<file path="src/rtl/ws2812_rgb_controller.sv">
// WS2812 single-wire serialiser: shifts one GRB pixel out MSB first, or holds the
// line low for the strip latch period. All outputs come straight from flops.
module ws2812_rgb_controller #(
    parameter int unsigned T0H_CYCLES   = 4,
    parameter int unsigned T1H_CYCLES   = 8,
    parameter int unsigned BIT_CYCLES   = 13,
    parameter int unsigned LATCH_CYCLES = 500
) (
    input  logic       clk_i,
    input  logic       rst_i,
    input  logic [7:0] r_i,
    input  logic [7:0] g_i,
    input  logic [7:0] b_i,
    input  logic [1:0] cmd_i,
    output logic       cmd_req_o,
    output logic       data_out_o
);

    // One counter serves both the per-bit timing and the latch period.
    localparam int unsigned CntMax = (LATCH_CYCLES > BIT_CYCLES) ? LATCH_CYCLES : BIT_CYCLES;
    localparam int unsigned CntW   = $clog2(CntMax);

    typedef logic [CntW-1:0] cnt_t;

    localparam cnt_t BitLast   = cnt_t'(BIT_CYCLES - 1);
    localparam cnt_t LatchLast = cnt_t'(LATCH_CYCLES - 1);
    localparam cnt_t T0hCnt    = cnt_t'(T0H_CYCLES);
    localparam cnt_t T1hCnt    = cnt_t'(T1H_CYCLES);

    localparam logic [1:0] CmdSend  = 2'b01;
    localparam logic [1:0] CmdLatch = 2'b10;

    localparam logic [4:0] LastBit = 5'd23;

    typedef enum logic [1:0] {
        StIdle,
        StSend,
        StLatch
    } state_e;

    state_e      state_q, state_d;
    cnt_t        cnt_q, cnt_d;
    logic [4:0]  bit_q, bit_d;
    logic [23:0] sr_q, sr_d;
    logic        data_out_q, data_out_d;
    logic        cmd_req_q, cmd_req_d;

    // State, datapath and output registers with synchronous reset.
    always_ff @(posedge clk_i) begin
        if (rst_i) begin
            state_q    <= StIdle;
            cnt_q      <= '0;
            bit_q      <= '0;
            sr_q       <= '0;
            data_out_q <= 1'b0;
            cmd_req_q  <= 1'b1;
        end else begin
            state_q    <= state_d;
            cnt_q      <= cnt_d;
            bit_q      <= bit_d;
            sr_q       <= sr_d;
            data_out_q <= data_out_d;
            cmd_req_q  <= cmd_req_d;
        end
    end

    // Next-state: command acceptance in idle, bit/cycle sequencing, latch timing.
    always_comb begin
        state_d = state_q;
        cnt_d   = cnt_q;
        bit_d   = bit_q;
        sr_d    = sr_q;
        unique case (state_q)
            StIdle: begin
                if (cmd_i == CmdSend) begin
                    state_d = StSend;
                    sr_d    = {g_i, r_i, b_i};
                    cnt_d   = '0;
                    bit_d   = '0;
                end else if (cmd_i == CmdLatch) begin
                    state_d = StLatch;
                    cnt_d   = '0;
                end
            end
            StSend: begin
                if (cnt_q == BitLast) begin
                    cnt_d = '0;
                    if (bit_q == LastBit) begin
                        state_d = StIdle;
                    end else begin
                        bit_d = bit_q + 5'd1;
                        sr_d  = {sr_q[22:0], 1'b0};
                    end
                end else begin
                    cnt_d = cnt_q + cnt_t'(1);
                end
            end
            StLatch: begin
                if (cnt_q == LatchLast) begin
                    state_d = StIdle;
                    cnt_d   = '0;
                end else begin
                    cnt_d = cnt_q + cnt_t'(1);
                end
            end
            default: begin
                state_d = StIdle;
            end
        endcase
    end

    // Outputs are decoded from next-state values so the registered line lines up
    // with the cycle the counter describes (first high cycle right after acceptance).
    always_comb begin
        cmd_req_d  = (state_d == StIdle);
        data_out_d = (state_d == StSend) && (cnt_d < (sr_d[23] ? T1hCnt : T0hCnt));
    end

    assign cmd_req_o  = cmd_req_q;
    assign data_out_o = data_out_q;

endmodule

</file>
<file path="config.mk">
export PLATFORM = asap7
export DESIGN_NAME = ws2812_rgb_controller
export DESIGN_NICKNAME = d
export VERILOG_FILES = /design/src/rtl/ws2812_rgb_controller.sv
export SDC_FILE = /design/constraint.sdc
export NUM_CORES = 1
export LEC_CHECK = 0
export ABC_AREA = 1
export BUFFER_PORTS_ARGS = -buffer_cell BUFx2_ASAP7_75t_R
export CORE_ASPECT_RATIO = 0.5
export CORE_MARGIN = 1.2
export CORE_UTILIZATION = 30
export CORNER = BC
export CTS_CLUSTER_SIZE = 10
export DETAILED_ROUTE_END_ITERATION = 12
export SETUP_SLACK_MARGIN = 20.0
export SYNTH_ARGS = -nofsm -noshare
export SYNTH_HDL_FRONTEND = slang
export SYNTH_SLANG_ARGS = --single-unit
export TNS_END_PERCENT = 100
</file>
<file path="constraint.sdc">
# times in ps, capacitances in fF
create_clock -name clk_i -period 370 [get_ports clk_i]
set_input_delay 18.5 -clock clk_i [delete_from_list [all_inputs] [get_ports clk_i]]
set_output_delay 18.5 -clock clk_i [all_outputs]
set_load 0.5 [all_outputs]
</file>
-- Yosys cells after proc, flatten, opt, wreduce, memory -nomap -nowiden
Index checks and enable logic that the tools add are counted.
- logic and storage cells: 46
- input port bits: 28
- bits in latches: 0
- ROM bits: 0
- register bits: 42
- memories kept: 0
- RAM bits: 0
- output and inout bits: 2
- order comparisons: 1
- add/sub/neg operators: 2
- $mul: 0
- multiplexer cells: 20
- div/mod/pow operators: 0
- bitwise logic cells: 0
- reduce and logical (&&, ||, !) cells: 5
- eq/ne operators: 11
- shift operators: 0
- operator list (operator ; count):
    $mux W24 ; 3
    $pmux W24 S2 ; 1
    $mux W9 ; 4
    $pmux W9 S3 ; 1
    $mux W5 ; 3
    $mux W2 ; 5
    $pmux W5 S2 ; 1
    $add A9 B1 Y9 const B ; 1
    $eq A9 B4 Y1 const B ; 1
    $eq A9 B9 Y1 const B ; 1
    $lt A9 B4 Y1 ; 1
    $eq A2 B1 Y1 const B ; 3
    $ne A2 B2 Y1 const B ; 3
    $pmux W2 S3 ; 1
    $add A5 B1 Y5 const B ; 1
    $eq A5 B5 Y1 const B ; 1
    $eq A2 B2 Y1 const B ; 2
    $logic_not A2 Y1 ; 2
    $mux W4 ; 1
    $reduce_and A4 Y1 ; 1
    $reduce_bool A2 Y1 ; 1
    $logic_and A1 B1 Y1 ; 1

-- Logic depth before layout (Yosys ltp)
Gate-level depths: netlist of the first run.
- depth after elaboration: 7
- mapped depth: 10

-- Worst setup path before layout of the first run
No wires, ideal clock.
- kind: flip-flop to flip-flop
- from: reg cnt_q[0]
- to: reg bit_q[1]
- data arrival time: 197.8 ps
- setup time: 15.2 ps
- slack: 156.9 ps
- path buffers: 0
- cell stages (with the launch flop): 8
- cells stage by stage: DFFHQNx1 NAND2x2 NOR3x2 AOI21x1 NOR2x2 AND2x4 NAND2x2 AND3x2
- longest elaborated chain between the ends: 3
- RTL lines (element ; RTL line ; RTL):
    from (decl) ; 42 ; cnt_t cnt_q, cnt_d;
    from (signal assigned) ; 59 ; cnt_q <= cnt_d;
    $eq A9 B4 Y1 ; 86 ; if (cnt_q == BitLast) begin
    $ne A2 B2 Y1 (no source line) ; -- ;
    $reduce_and A4 Y1 (no source line) ; -- ;
    to (signal assigned) ; 60 ; bit_q <= bit_d;
    to (decl) ; 43 ; logic [4:0] bit_q, bit_d;
Every way passes these cells.
A chain may end at the register's enable or synchronous reset.

-- Final worst setup path of the first run
- from: reg state_q[0]
- to: reg bit_q[1]
- longest elaborated chain between the ends: 3
- RTL lines (element ; RTL line ; RTL):
    from (decl) ; 41 ; state_e state_q, state_d;
    from (signal assigned) ; 51 ; state_q <= StIdle;
    from (signal assigned) ; 58 ; state_q <= state_d;
    $eq A2 B1 Y1 / $logic_not A2 Y1 (equally long branches) ; 73 ; unique case (state_q)
    $ne A2 B2 Y1 (no source line) / $reduce_bool A2 Y1 (equally long branches) ; -- ;
    $reduce_and A4 Y1 (no source line) ; -- ;
Several ways; a longest one is shown, not always the timed one.

==> qor.txt, run 1 <==
via count = 2395
reg2reg start = state_q[0]$_SDFF_PP0_
TritonCTS clock tree = built
hold path endpoint = sr_q[4]$_SDFFE_PP0P_
Critical Path Max Stage Delay = 53 ps
htree depth = 2
TritonRoute pass-1 iters = 3
Unique masters post-synth = 29
nets@finish = 344
Clk pin slew, worst setup/hold paths = 18 ps
fin. max-slew vios = 0
port bufs = 29
fin crit share = 0.722
ANT nets after route = 0
commonest non-fill, non-tap cell in the layout = NOR2x1
M4 Resource Use GR = 0.0156
Mapped Nets = 316
FF-to-FF path depth = 7
synth top area cells = DFFHQNx1 35%, NOR2x1 13%, AO32x1 7.4%
gpl congestion = 0.544
worst hold path stage count = 3
Final min period = 267 ps
Critical Path, Cell by Cell = AND2x2, AND2x2, AOI21x1, NOR2x2, AND2x4, NAND2x2, AND3x2
YS warnings = 1
worst-margin pin slew = 147 ps
Critical Path Most Common Cell = AND2x2
routing usage on M2 = 0.0964
via/cell ratio = 6.47
multi-input logic area = 19.3 um2
I/O pin total = 30
clock buffer count from CTS = 5
initial drt markers = 36
Core ar. = 111 um2
Seq/Total Area, Yosys = 0.352
max_slew headroom = 0.540
chip height = 10.0 um
Peak Freq = 3740 MHz
Post-Syn Area = 34.8 um2
CP Data Arrival Time = 302 ps
P&R area growth vs syn = 11.3%
clk_skew = 2.60 ps
max_cap viols = 0
clk sinks = 42
CP Capture Type = flip-flop
Power Density = 10500 nW/um2
share of layout cells above drive strength 1 = 0.288
worst skew pair latency = 43 ps
run status = finished, final reports clean
syn_area_per_cell = 0.121 um2
largest net degree at the start of global routing = 29
routed length per placed instance = 1.68 um
ANT cells = 0
global route hottest layer = M2
Hold Crit Class = in2reg
Initial Util = 0.315
post-CTS setup buffers = 0
Yosys top cell area share = 0.352
setup TNS = 0 ps
slowest CP cell = DFFHQNx1
DIE AREA = 177 um2
maximum clock insertion buffer count = 2
Pleak = 0.0232 uW
total power = 409 uW
commonest non-fill, non-tap cells in the layout = 51 x NOR2x1, 44 x INVx1, 42 x DFFHQNx1
Die X = 17.6 um
global route overflow = 0
hold_sp = b_i[4]
M3 Resource Use GR = 0.0904
sequential cell area = 12.2 um2
Worst VDD drop = 1.67 mV
routed wire length = 623 um
kind of critical path = reg2reg
Fillers = 524
number of synthesized register bits = 42
R2R Path End = bit_q[1]$_SDFFE_PP0P_
dpl hpwl = 469 um
Critical Path RT = 405 ps
vias in the first global route = 2344
Post-route DRC = 0
first-pass GRT wire length = 1040 um
area leader, netlist = DFFHQNx1
# rows = 27
CP startpoint kind = flip-flop
cell count after synthesis = 288
clock root buffer master = BUFx4
Final Hold Vio Count = 0
RSZ-0062 raised after global routing = no
flop2flop setup slack = 103 ps
final setup vio count = 0
GRT Total Usage = 0.0455
Crit Path Max Fanout = 26
==> worst max path at each step <==
stage | start | end | slack (ps)
3_3_place_gp | state_q[0]$_SDFF_PP0_ | bit_q[1]$_SDFFE_PP0P_ | 109
3_5_place_dp | state_q[0]$_SDFF_PP0_ | bit_q[1]$_SDFFE_PP0P_ | 102
6_report | state_q[0]$_SDFF_PP0_ | bit_q[1]$_SDFFE_PP0P_ | 103
2_1_floorplan | cnt_q[0]$_SDFFE_PP0P_ | bit_q[1]$_SDFFE_PP0P_ | 157
4_1_cts | state_q[0]$_SDFF_PP0_ | bit_q[1]$_SDFFE_PP0P_ | 105
5_1_grt | state_q[0]$_SDFF_PP0_ | bit_q[1]$_SDFFE_PP0P_ | 94
==> critical path, delay by kind of cell (launching register included) <==
family	cells	cell delay (ps)
flip-flops	1	53
AND/OR/NAND/NOR	6	178
AO/OA/AOI/OAI	1	19
==> cell usage after synthesis <==
cell	count
AND3x2	1
AND2x2	7
OAI22x1	1
OA211x2	2
AND2x4	1
NOR3x2	1
AO21x1	5
AOI21x1	11
NAND2x1	25
AO32x1	22
NOR3x1	1
INVx3	2
INVx2	3
AND3x1	5
INVx1	44
NAND2x2	5
OR2x2	1
OR4x1	1
XOR2x2	1
BUFx2	9
NOR2x2	5
INVx4	1
OAI21x1	11
BUFx6f	2
NAND3x1	4
OA21x2	22
DFFHQNx1	42
AO22x1	2
NOR2x1	51
==> metal layers <==
layer / vias to the layer above / routed length, um / share of wire
M5: 0 / 29 / 0.047
M6: 0 / 0 / 0
M4: 29 / 37 / 0.059
M7: - / 0 / 0
M3: 101 / 301 / 0.48
M2: 1270 / 254 / 0.41
M1: 995 / - / -
==> per-stage QoR <==
stage	hold slack (ps)	setup WS, ps	cells	utilization	cell area [um2]
6_report	4.44	103	370	0.351	38.8
5_1_grt	2.69	93.6	370	0.351	38.8
4_1_cts	1.12	105	369	0.350	38.7
3_5_place_dp	39.7	102	361	0.340	37.7
3_3_place_gp	38.9	109	361	0.340	37.7
2_1_floorplan	36.0	157	288	-	34.8
==> what timing repair did <==
item | in CTS | in global routing
resized for setup | 0 | 0
setup endpoints to repair | 0 | 0
endpoints found under the hold margin | 6 | 1
hold buffers | 1 | 1
==> logic make-up after synthesis <==
group | after synthesis | share of synthesized area
AND/OR/NAND/NOR | 108 | 0.307
AO/OA/AOI/OAI | 76 | 0.243
buffers and inverters | 61 | 0.0942
XOR/XNOR | 1 | 0.00460
flip-flops | 42 | 0.352
==> area by class of cell <==
type                    instances  area share
inverters                      50      0.0602
flip-flops and latches         42       0.316
clock buffers                   7      0.0252
well taps                      54      0.0406
repair buffers                 32      0.0605
multi-input cells             185       0.498
==> registers in the layout, indices dropped and copies added (netlist names) <==
| signal | count |
|---|---|
| state_q | 2 |
| data_out_o | 1 |
| cmd_req_o | 1 |
| cnt_q | 9 |
| sr_q | 24 |
| bit_q | 5 |
==> where the power goes <==
group / total, uW / leakage, uW / internal (uW) / switching, uW
combinational: 90.1 / 0.0155 / 34.2 / 55.8
clock: 124 / 0.000837 / 68.8 / 55.1
sequential: 195 / 0.00686 / 186 / 9.09
total: 409 / 0.0232 / 289 / 120
No activity file was read; power rests on OpenSTA's default activity.
==> run 2, diff against run 1 <==
Clock period 370 ps to 230 ps, I/O delays scaled along.
==> run 2 against run 1 <==
Non-clock buffer count increased by 41. Utilization increased by 3.3 points. Count of clock-buffer cells in the layout unchanged. Combinational power increased by 99%. Clock power increased by 75%. Global-route usage increased by 0.22 points. Sequential power increased by 61%. Critical path type unchanged. Largest cell class unchanged.
==> qor.txt, run 2 (synthesis gave the netlist of run 1 again) <==
ANT cells = 0 (unchanged)
Hold Crit Class = in2reg
slowest CP cell = DFFHQNx2
clock buffer count from CTS = 5 (unchanged)
flop2flop setup slack = 28 ps (-75 ps)
max_slew headroom = 0.810 (+0.270)
DIE AREA = 177 um2 (unchanged)
setup TNS = 0 ps (unchanged)
CP Capture Type = flip-flop
Post-route DRC = 0 (unchanged)
Final min period = 202 ps (-65.3 ps)
via count = 2534 (+5.8%)
TritonCTS clock tree = built
Initial Util = 0.315 (unchanged)
crit path buf inv count = 2 (+2)
Worst VDD drop = 3.13 mV (+87%)
Core ar. = 111 um2 (unchanged)
I/O pin total = 30 (unchanged)
worst-margin pin slew = 60.7 ps (-86.5 ps)
dpl hpwl = 494 um (+5.4%)
largest net degree at the start of global routing = 23 (-21%)
max reg flops = 24 (unchanged)
Final Hold Vio Count = 0 (unchanged)
htree depth = 2 (unchanged)
FF-to-FF path depth = 8 (+1)
max_cap viols = 0 (unchanged)
clk_skew = 2.52 ps (-0.0820 ps)
initial drt markers = 75 (+110%)
reg2reg start = state_q[0]$_SDFF_PP0_
RSZ-0062 raised after global routing = no
worst skew pair latency = 43 ps (about the same)
Levels on crit path = 8 (+1)
Critical Path Max Stage Delay = 53 ps (about the same)
kind of critical path = reg2reg
Die X = 17.6 um (unchanged)
CP Data Arrival Time = 238 ps (-64 ps)
Critical Path RT = 266 ps (-138 ps)
CP startpoint kind = flip-flop
via/cell ratio = 6.15 (-5.0%)
fin. max-slew vios = 0 (unchanged)
CP top delay family = simple AND/OR/NAND/NOR gates
clk sinks = 42 (unchanged)
run status = finished, final reports clean
first-pass GRT wire length = 1090 um (+5.2%)
ANT nets after route = 0 (unchanged)
vias in the first global route = 2545 (+8.6%)
clock root buffer master = BUFx4
nets@finish = 385 (+12%)
Clk pin slew, worst setup/hold paths = 19 ps (about the same)
Setup crit end = sr_q[18]$_SDFFE_PP0P_
Top reg by flops = sr_q
Power Density = 16700 nW/um2 (+59%)
GRT Total Usage = 0.0477 (+0.00219)
global route overflow = 0 (unchanged)
commonest non-fill, non-tap cells in the layout = 55 x BUFx2, 50 x NOR2x1, 44 x INVx1
Crit Path Max Fanout = 8 (-69%)
# rows = 27 (unchanged)
CP Launch Point = state_q[0]$_SDFF_PP0_
TritonRoute pass-1 iters = 3 (unchanged)
Peak Freq = 4950 MHz (+32%)
P&R area growth vs syn = 21.9%
share of layout cells above drive strength 1 = 0.394 (+0.106)
fin crit share = 0.878 (+0.156)
port bufs = 29 (unchanged)
gpl congestion = 0.517 (-5.0%)
total power = 710 uW (+74%)
final setup vio count = 0 (unchanged)
commonest non-fill, non-tap cell in the layout = BUFx2
chip height = 10.0 um (unchanged)
Fillers = 548 (+4.6%)
routed length per placed instance = 1.62 um (-4.0%)
Pleak = 0.0264 uW (+14%)
Largest regs = sr_q x24, cnt_q x9, bit_q x5
R2R Path End = sr_q[18]$_SDFFE_PP0P_
maximum clock insertion buffer count = 2 (unchanged)
Critical Path, Cell by Cell = AND2x2, AND2x2, AOI21x1, NOR2x2, BUFx3, BUFx3, NOR2x1, OA21x2
routed wire length = 666 um (+6.9%)
==> run 2: metal layers <==
metal | track usage | routed length [um] | vias to the layer above
M5 | 0.0215 | 36 | 0
M7 | 0 | 0 | -
M1 | - | - | 1078
M3 | 0.0968 | 323 | 83
M4 | 0.0154 | 34 | 28
M2 | 0.0983 | 272 | 1345
M6 | 0 | 0 | 0
==> run 2: power breakdown <==
| part | internal, uW | leakage [uW] | switching [uW] |
|---|---|---|---|
| combinational | 81.4 | 0.0184 | 98.0 |
| sequential | 300 | 0.00713 | 14.3 |
| clock | 118 | 0.000930 | 99.2 |
| total | 499 | 0.0264 | 211 |
==> run 2: metrics by stage <==
stage,cell area [um2],setup WS [ps],utilization,cells,hold WS [ps]
6_report,42.5,28.0,0.384,412,0.910
5_1_grt,42.5,20.6,0.384,412,0.762
4_1_cts,41.5,20.5,0.375,402,0.416
3_5_place_dp,38.2,13.5,0.345,366,36.8
3_3_place_gp,38.2,15.7,0.345,366,35.7
2_1_floorplan,34.9,21.1,-,288,29.0
==> run 2: worst register-to-register path, delay by kind of cell (launching register included) <==
family | cells | stage delay, ps
DFF | 1 | 53
AOI/OAI and AO/OA | 2 | 36
and+or+nand+nor | 4 | 71
buffers and inverters | 2 | 35
==> run 2: repair_timing <==
item | CTS | global route
gates resized for setup | 1 | 3
setup endpoints to repair | 16 | 24
endpoints found under the hold margin | 30 | 0
hold buffers | 25 | 0
pin swaps | 1 | 0
setup buffers | 3 | 10
==> run 2: layout make-up <==
class / count / area (um2) / area share
clock inverters: 1 / 0.0729 / 0.00172
well taps: 54 / 1.57 / 0.0371
repair buffers: 73 / 5.72 / 0.135
clock buffers: 7 / 1.02 / 0.0240
flip-flops and latches: 42 / 12.3 / 0.290
inverters: 50 / 2.33 / 0.0549
multi-input cells: 185 / 19.4 / 0.457
==> run 2: how the worst min path moves through the flow <==
stage	start	to	slack, ps	cells past startpoint
floorplan	b_i[0]	sr_q[0]$_SDFFE_PP0P_	29	2
global placement	rst_i	cnt_q[4]$_SDFF_PP0_	36	2
detailed placement	rst_i	cnt_q[4]$_SDFF_PP0_	37	2
CTS	rst_i	cnt_q[4]$_SDFF_PP0_	0.4	3
global route	rst_i	cnt_q[5]$_SDFF_PP0_	0.8	3
finish	rst_i	cnt_q[6]$_SDFF_PP0_	0.9	3
==> run 3, diff against run 2 <==
Settings changed: CORE_MARGIN 1.2 to 1.
==> run 3 against run 2 <==
Clock power up 13%. Critical path type unchanged. Largest cell class unchanged. Clock skew up 0.15 ps. Total power up 3.1%. Largest power group unchanged.
==> qor.txt, run 3 (synthesis gave the netlist of run 1 again) <==
ANT cells = 0 (unchanged)
reg2reg start = state_q[0]$_SDFF_PP0_
Critical Path Most Common Cell = AND2x2
CP Data Arrival Time = 240 ps (+2 ps)
worst-margin pin slew = 51.5 ps (-9.27 ps)
flop2flop setup slack = 27 ps (about the same)
M3 Wirelength = 323 um (unchanged)
final setup vio count = 0 (unchanged)
Top reg by flops = sr_q
Peak Freq = 4920 MHz (-0.60%)
Crit Path Max Fanout = 23 (+15)
port bufs = 29 (unchanged)
M2 WL = 276 um (+1.5%)
vias in the first global route = 2547 (+0.079%)
setup TNS = 0 ps (unchanged)
run status = finished, final reports clean
max reg flops = 24 (unchanged)
CP Capture Type = flip-flop
Initial Util = 0.315 (unchanged)
via/cell ratio = 6.23 (+1.3%)
RSZ-0062 raised after global routing = no
largest net degree at the start of global routing = 24 (+4.3%)
Final Hold Vio Count = 0 (unchanged)
share of layout cells above drive strength 1 = 0.395 (+0.00110)
Hold Crit Class = in2reg
CP startpoint kind = flip-flop
nets@finish = 384 (-0.26%)
routed length per placed instance = 1.61 um (-0.21%)
Critical Path, Cell by Cell = AND2x2, AND2x2, AOI21x1, NOR2x2, BUFx6f, NOR2x1, OA21x2
Power Density = 17200 nW/um2 (+2.9%)
slowest CP cell = DFFHQNx2
first-pass GRT wire length = 1110 um (+1.4%)
routed wire length = 663 um (-0.45%)
R2R Path End = sr_q[7]$_SDFFE_PP0P_
maximum clock insertion buffer count = 2 (unchanged)
TritonCTS clock tree = built
Critical Path RT = 267 ps (about the same)
commonest non-fill, non-tap cell in the layout = BUFx2
Critical Path Max Stage Delay = 54 ps (about the same)
clk_skew = 2.67 ps (+0.152 ps)
initial drt markers = 27 (-64%)
clk sinks = 42 (unchanged)
via count = 2561 (+1.1%)
clock root buffer master = BUFx4
ANT nets after route = 0 (unchanged)
worst skew pair latency = 44 ps (about the same)
WL M4 = 35 um (+2.9%)
GRT Total Usage = 0.0510 (+0.00332)
Largest regs = sr_q x24, cnt_q x9, bit_q x5
Final min period = 203 ps (+1.21 ps)
Setup crit end = sr_q[7]$_SDFFE_PP0P_
htree depth = 2 (unchanged)
fin. max-slew vios = 0 (unchanged)
chip height = 9.62 um (-4.0%)
global route overflow = 0 (unchanged)
kind of critical path = reg2reg
Pleak = 0.0267 uW (+1.3%)
DIE AREA = 166 um2 (-6.2%)
Post-route DRC = 0 (unchanged)
P&R area growth vs syn = 22.3%
Worst VDD drop = 4.03 mV (+29%)
fin crit share = 0.883 (+0.00526)
# rows = 27 (unchanged)
Core ar. = 111 um2 (unchanged)
fin worst setup slack = 26.8 ps (-1.21 ps)
FF-to-FF path depth = 7 (-1)
max_cap viols = 0 (unchanged)
Clk pin slew, worst setup/hold paths = 19 ps (about the same)
Fillers = 530 (-3.3%)
Post-Place Setup Slack = 10.5 ps (-3.01 ps)
commonest non-fill, non-tap cells in the layout = 54 x BUFx2, 50 x NOR2x1, 43 x INVx1
CP Launch Point = state_q[0]$_SDFF_PP0_
I/O pin total = 30 (unchanged)
TritonRoute pass-1 iters = 2 (-1)
max_slew headroom = 0.839 (+0.0290)
dpl hpwl = 476 um (-3.6%)
gpl congestion = 0.557 (+7.6%)
Die X = 17.2 um (-2.3%)
clock buffer count from CTS = 5 (unchanged)
run 3: critical path, delay by kind of cell, from the launching register on:
kind	cells	cell delay, ps
compound gates	2	36
buf+inv	1	25
flops	1	54
simple gates	4	73
run 3: timing repair:
action                                 4_1_cts  5_1_grt
gates cloned                                 0        0
endpoints found under the hold margin       30        0
setup endpoints to repair                   24       23
pin swaps                                    2        5
hold buffers                                25        0
resized for setup                            0        5
setup buffers                                4        9
run 3: cell type report:
| class | instances | area (um2) | share of cell area |
|---|---|---|---|
| tap | 54 | 1.57 | 0.0370 |
| clock inverter | 1 | 0.102 | 0.00240 |
| inverter | 50 | 2.35 | 0.0551 |
| sequential | 42 | 12.3 | 0.290 |
| multi-input combinational | 185 | 19.4 | 0.456 |
| clock buffer | 7 | 1.18 | 0.0277 |
| timing repair buffer | 72 | 5.63 | 0.132 |
run 3: layer usage:
| metal | global-route usage | vias up | share of wire |
|---|---|---|---|
| M1 | - | 1076 | - |
| M2 | 0.111 | 1343 | 0.42 |
| M3 | 0.106 | 114 | 0.49 |
| M4 | 0.0120 | 28 | 0.053 |
| M5 | 0.0183 | 0 | 0.039 |
| M6 | 0 | 0 | 0 |
| M7 | 0 | - | 0 |
run 3: worst min path at each step:
stage | startpoint | endpoint | slack [ps] | depth (start not counted)
floorplan | b_i[0] | sr_q[0]$_SDFFE_PP0P_ | 29 | 2
global route | rst_i | cnt_q[6]$_SDFF_PP0_ | 0.9 | 3
finish | rst_i | cnt_q[5]$_SDFF_PP0_ | 0.4 | 3
global placement | rst_i | cnt_q[4]$_SDFF_PP0_ | 35 | 2
CTS | rst_i | cnt_q[4]$_SDFF_PP0_ | 0.4 | 3
detailed placement | rst_i | cnt_q[4]$_SDFF_PP0_ | 36 | 2
run 3: stage by stage:
stage,power [uW],hold WS [ps],std cells,utilization,instance area (um2)
finish,732,0.396,411,0.385,42.6
detailed placement,476,36.3,365,0.345,38.1
global placement,474,35.5,365,0.345,38.1
CTS,727,0.374,402,0.376,41.6
floorplan,452,29.0,288,-,34.9
global route,751,0.882,411,0.385,42.6
run 3: power breakdown:
part	total (uW)	switching, uW	internal (uW)	leakage, uW
clock network	245	102	143	0.00115
registers	314	14.6	299	0.00713
logic	174	97.6	76.1	0.0185
total	732	214	518	0.0267
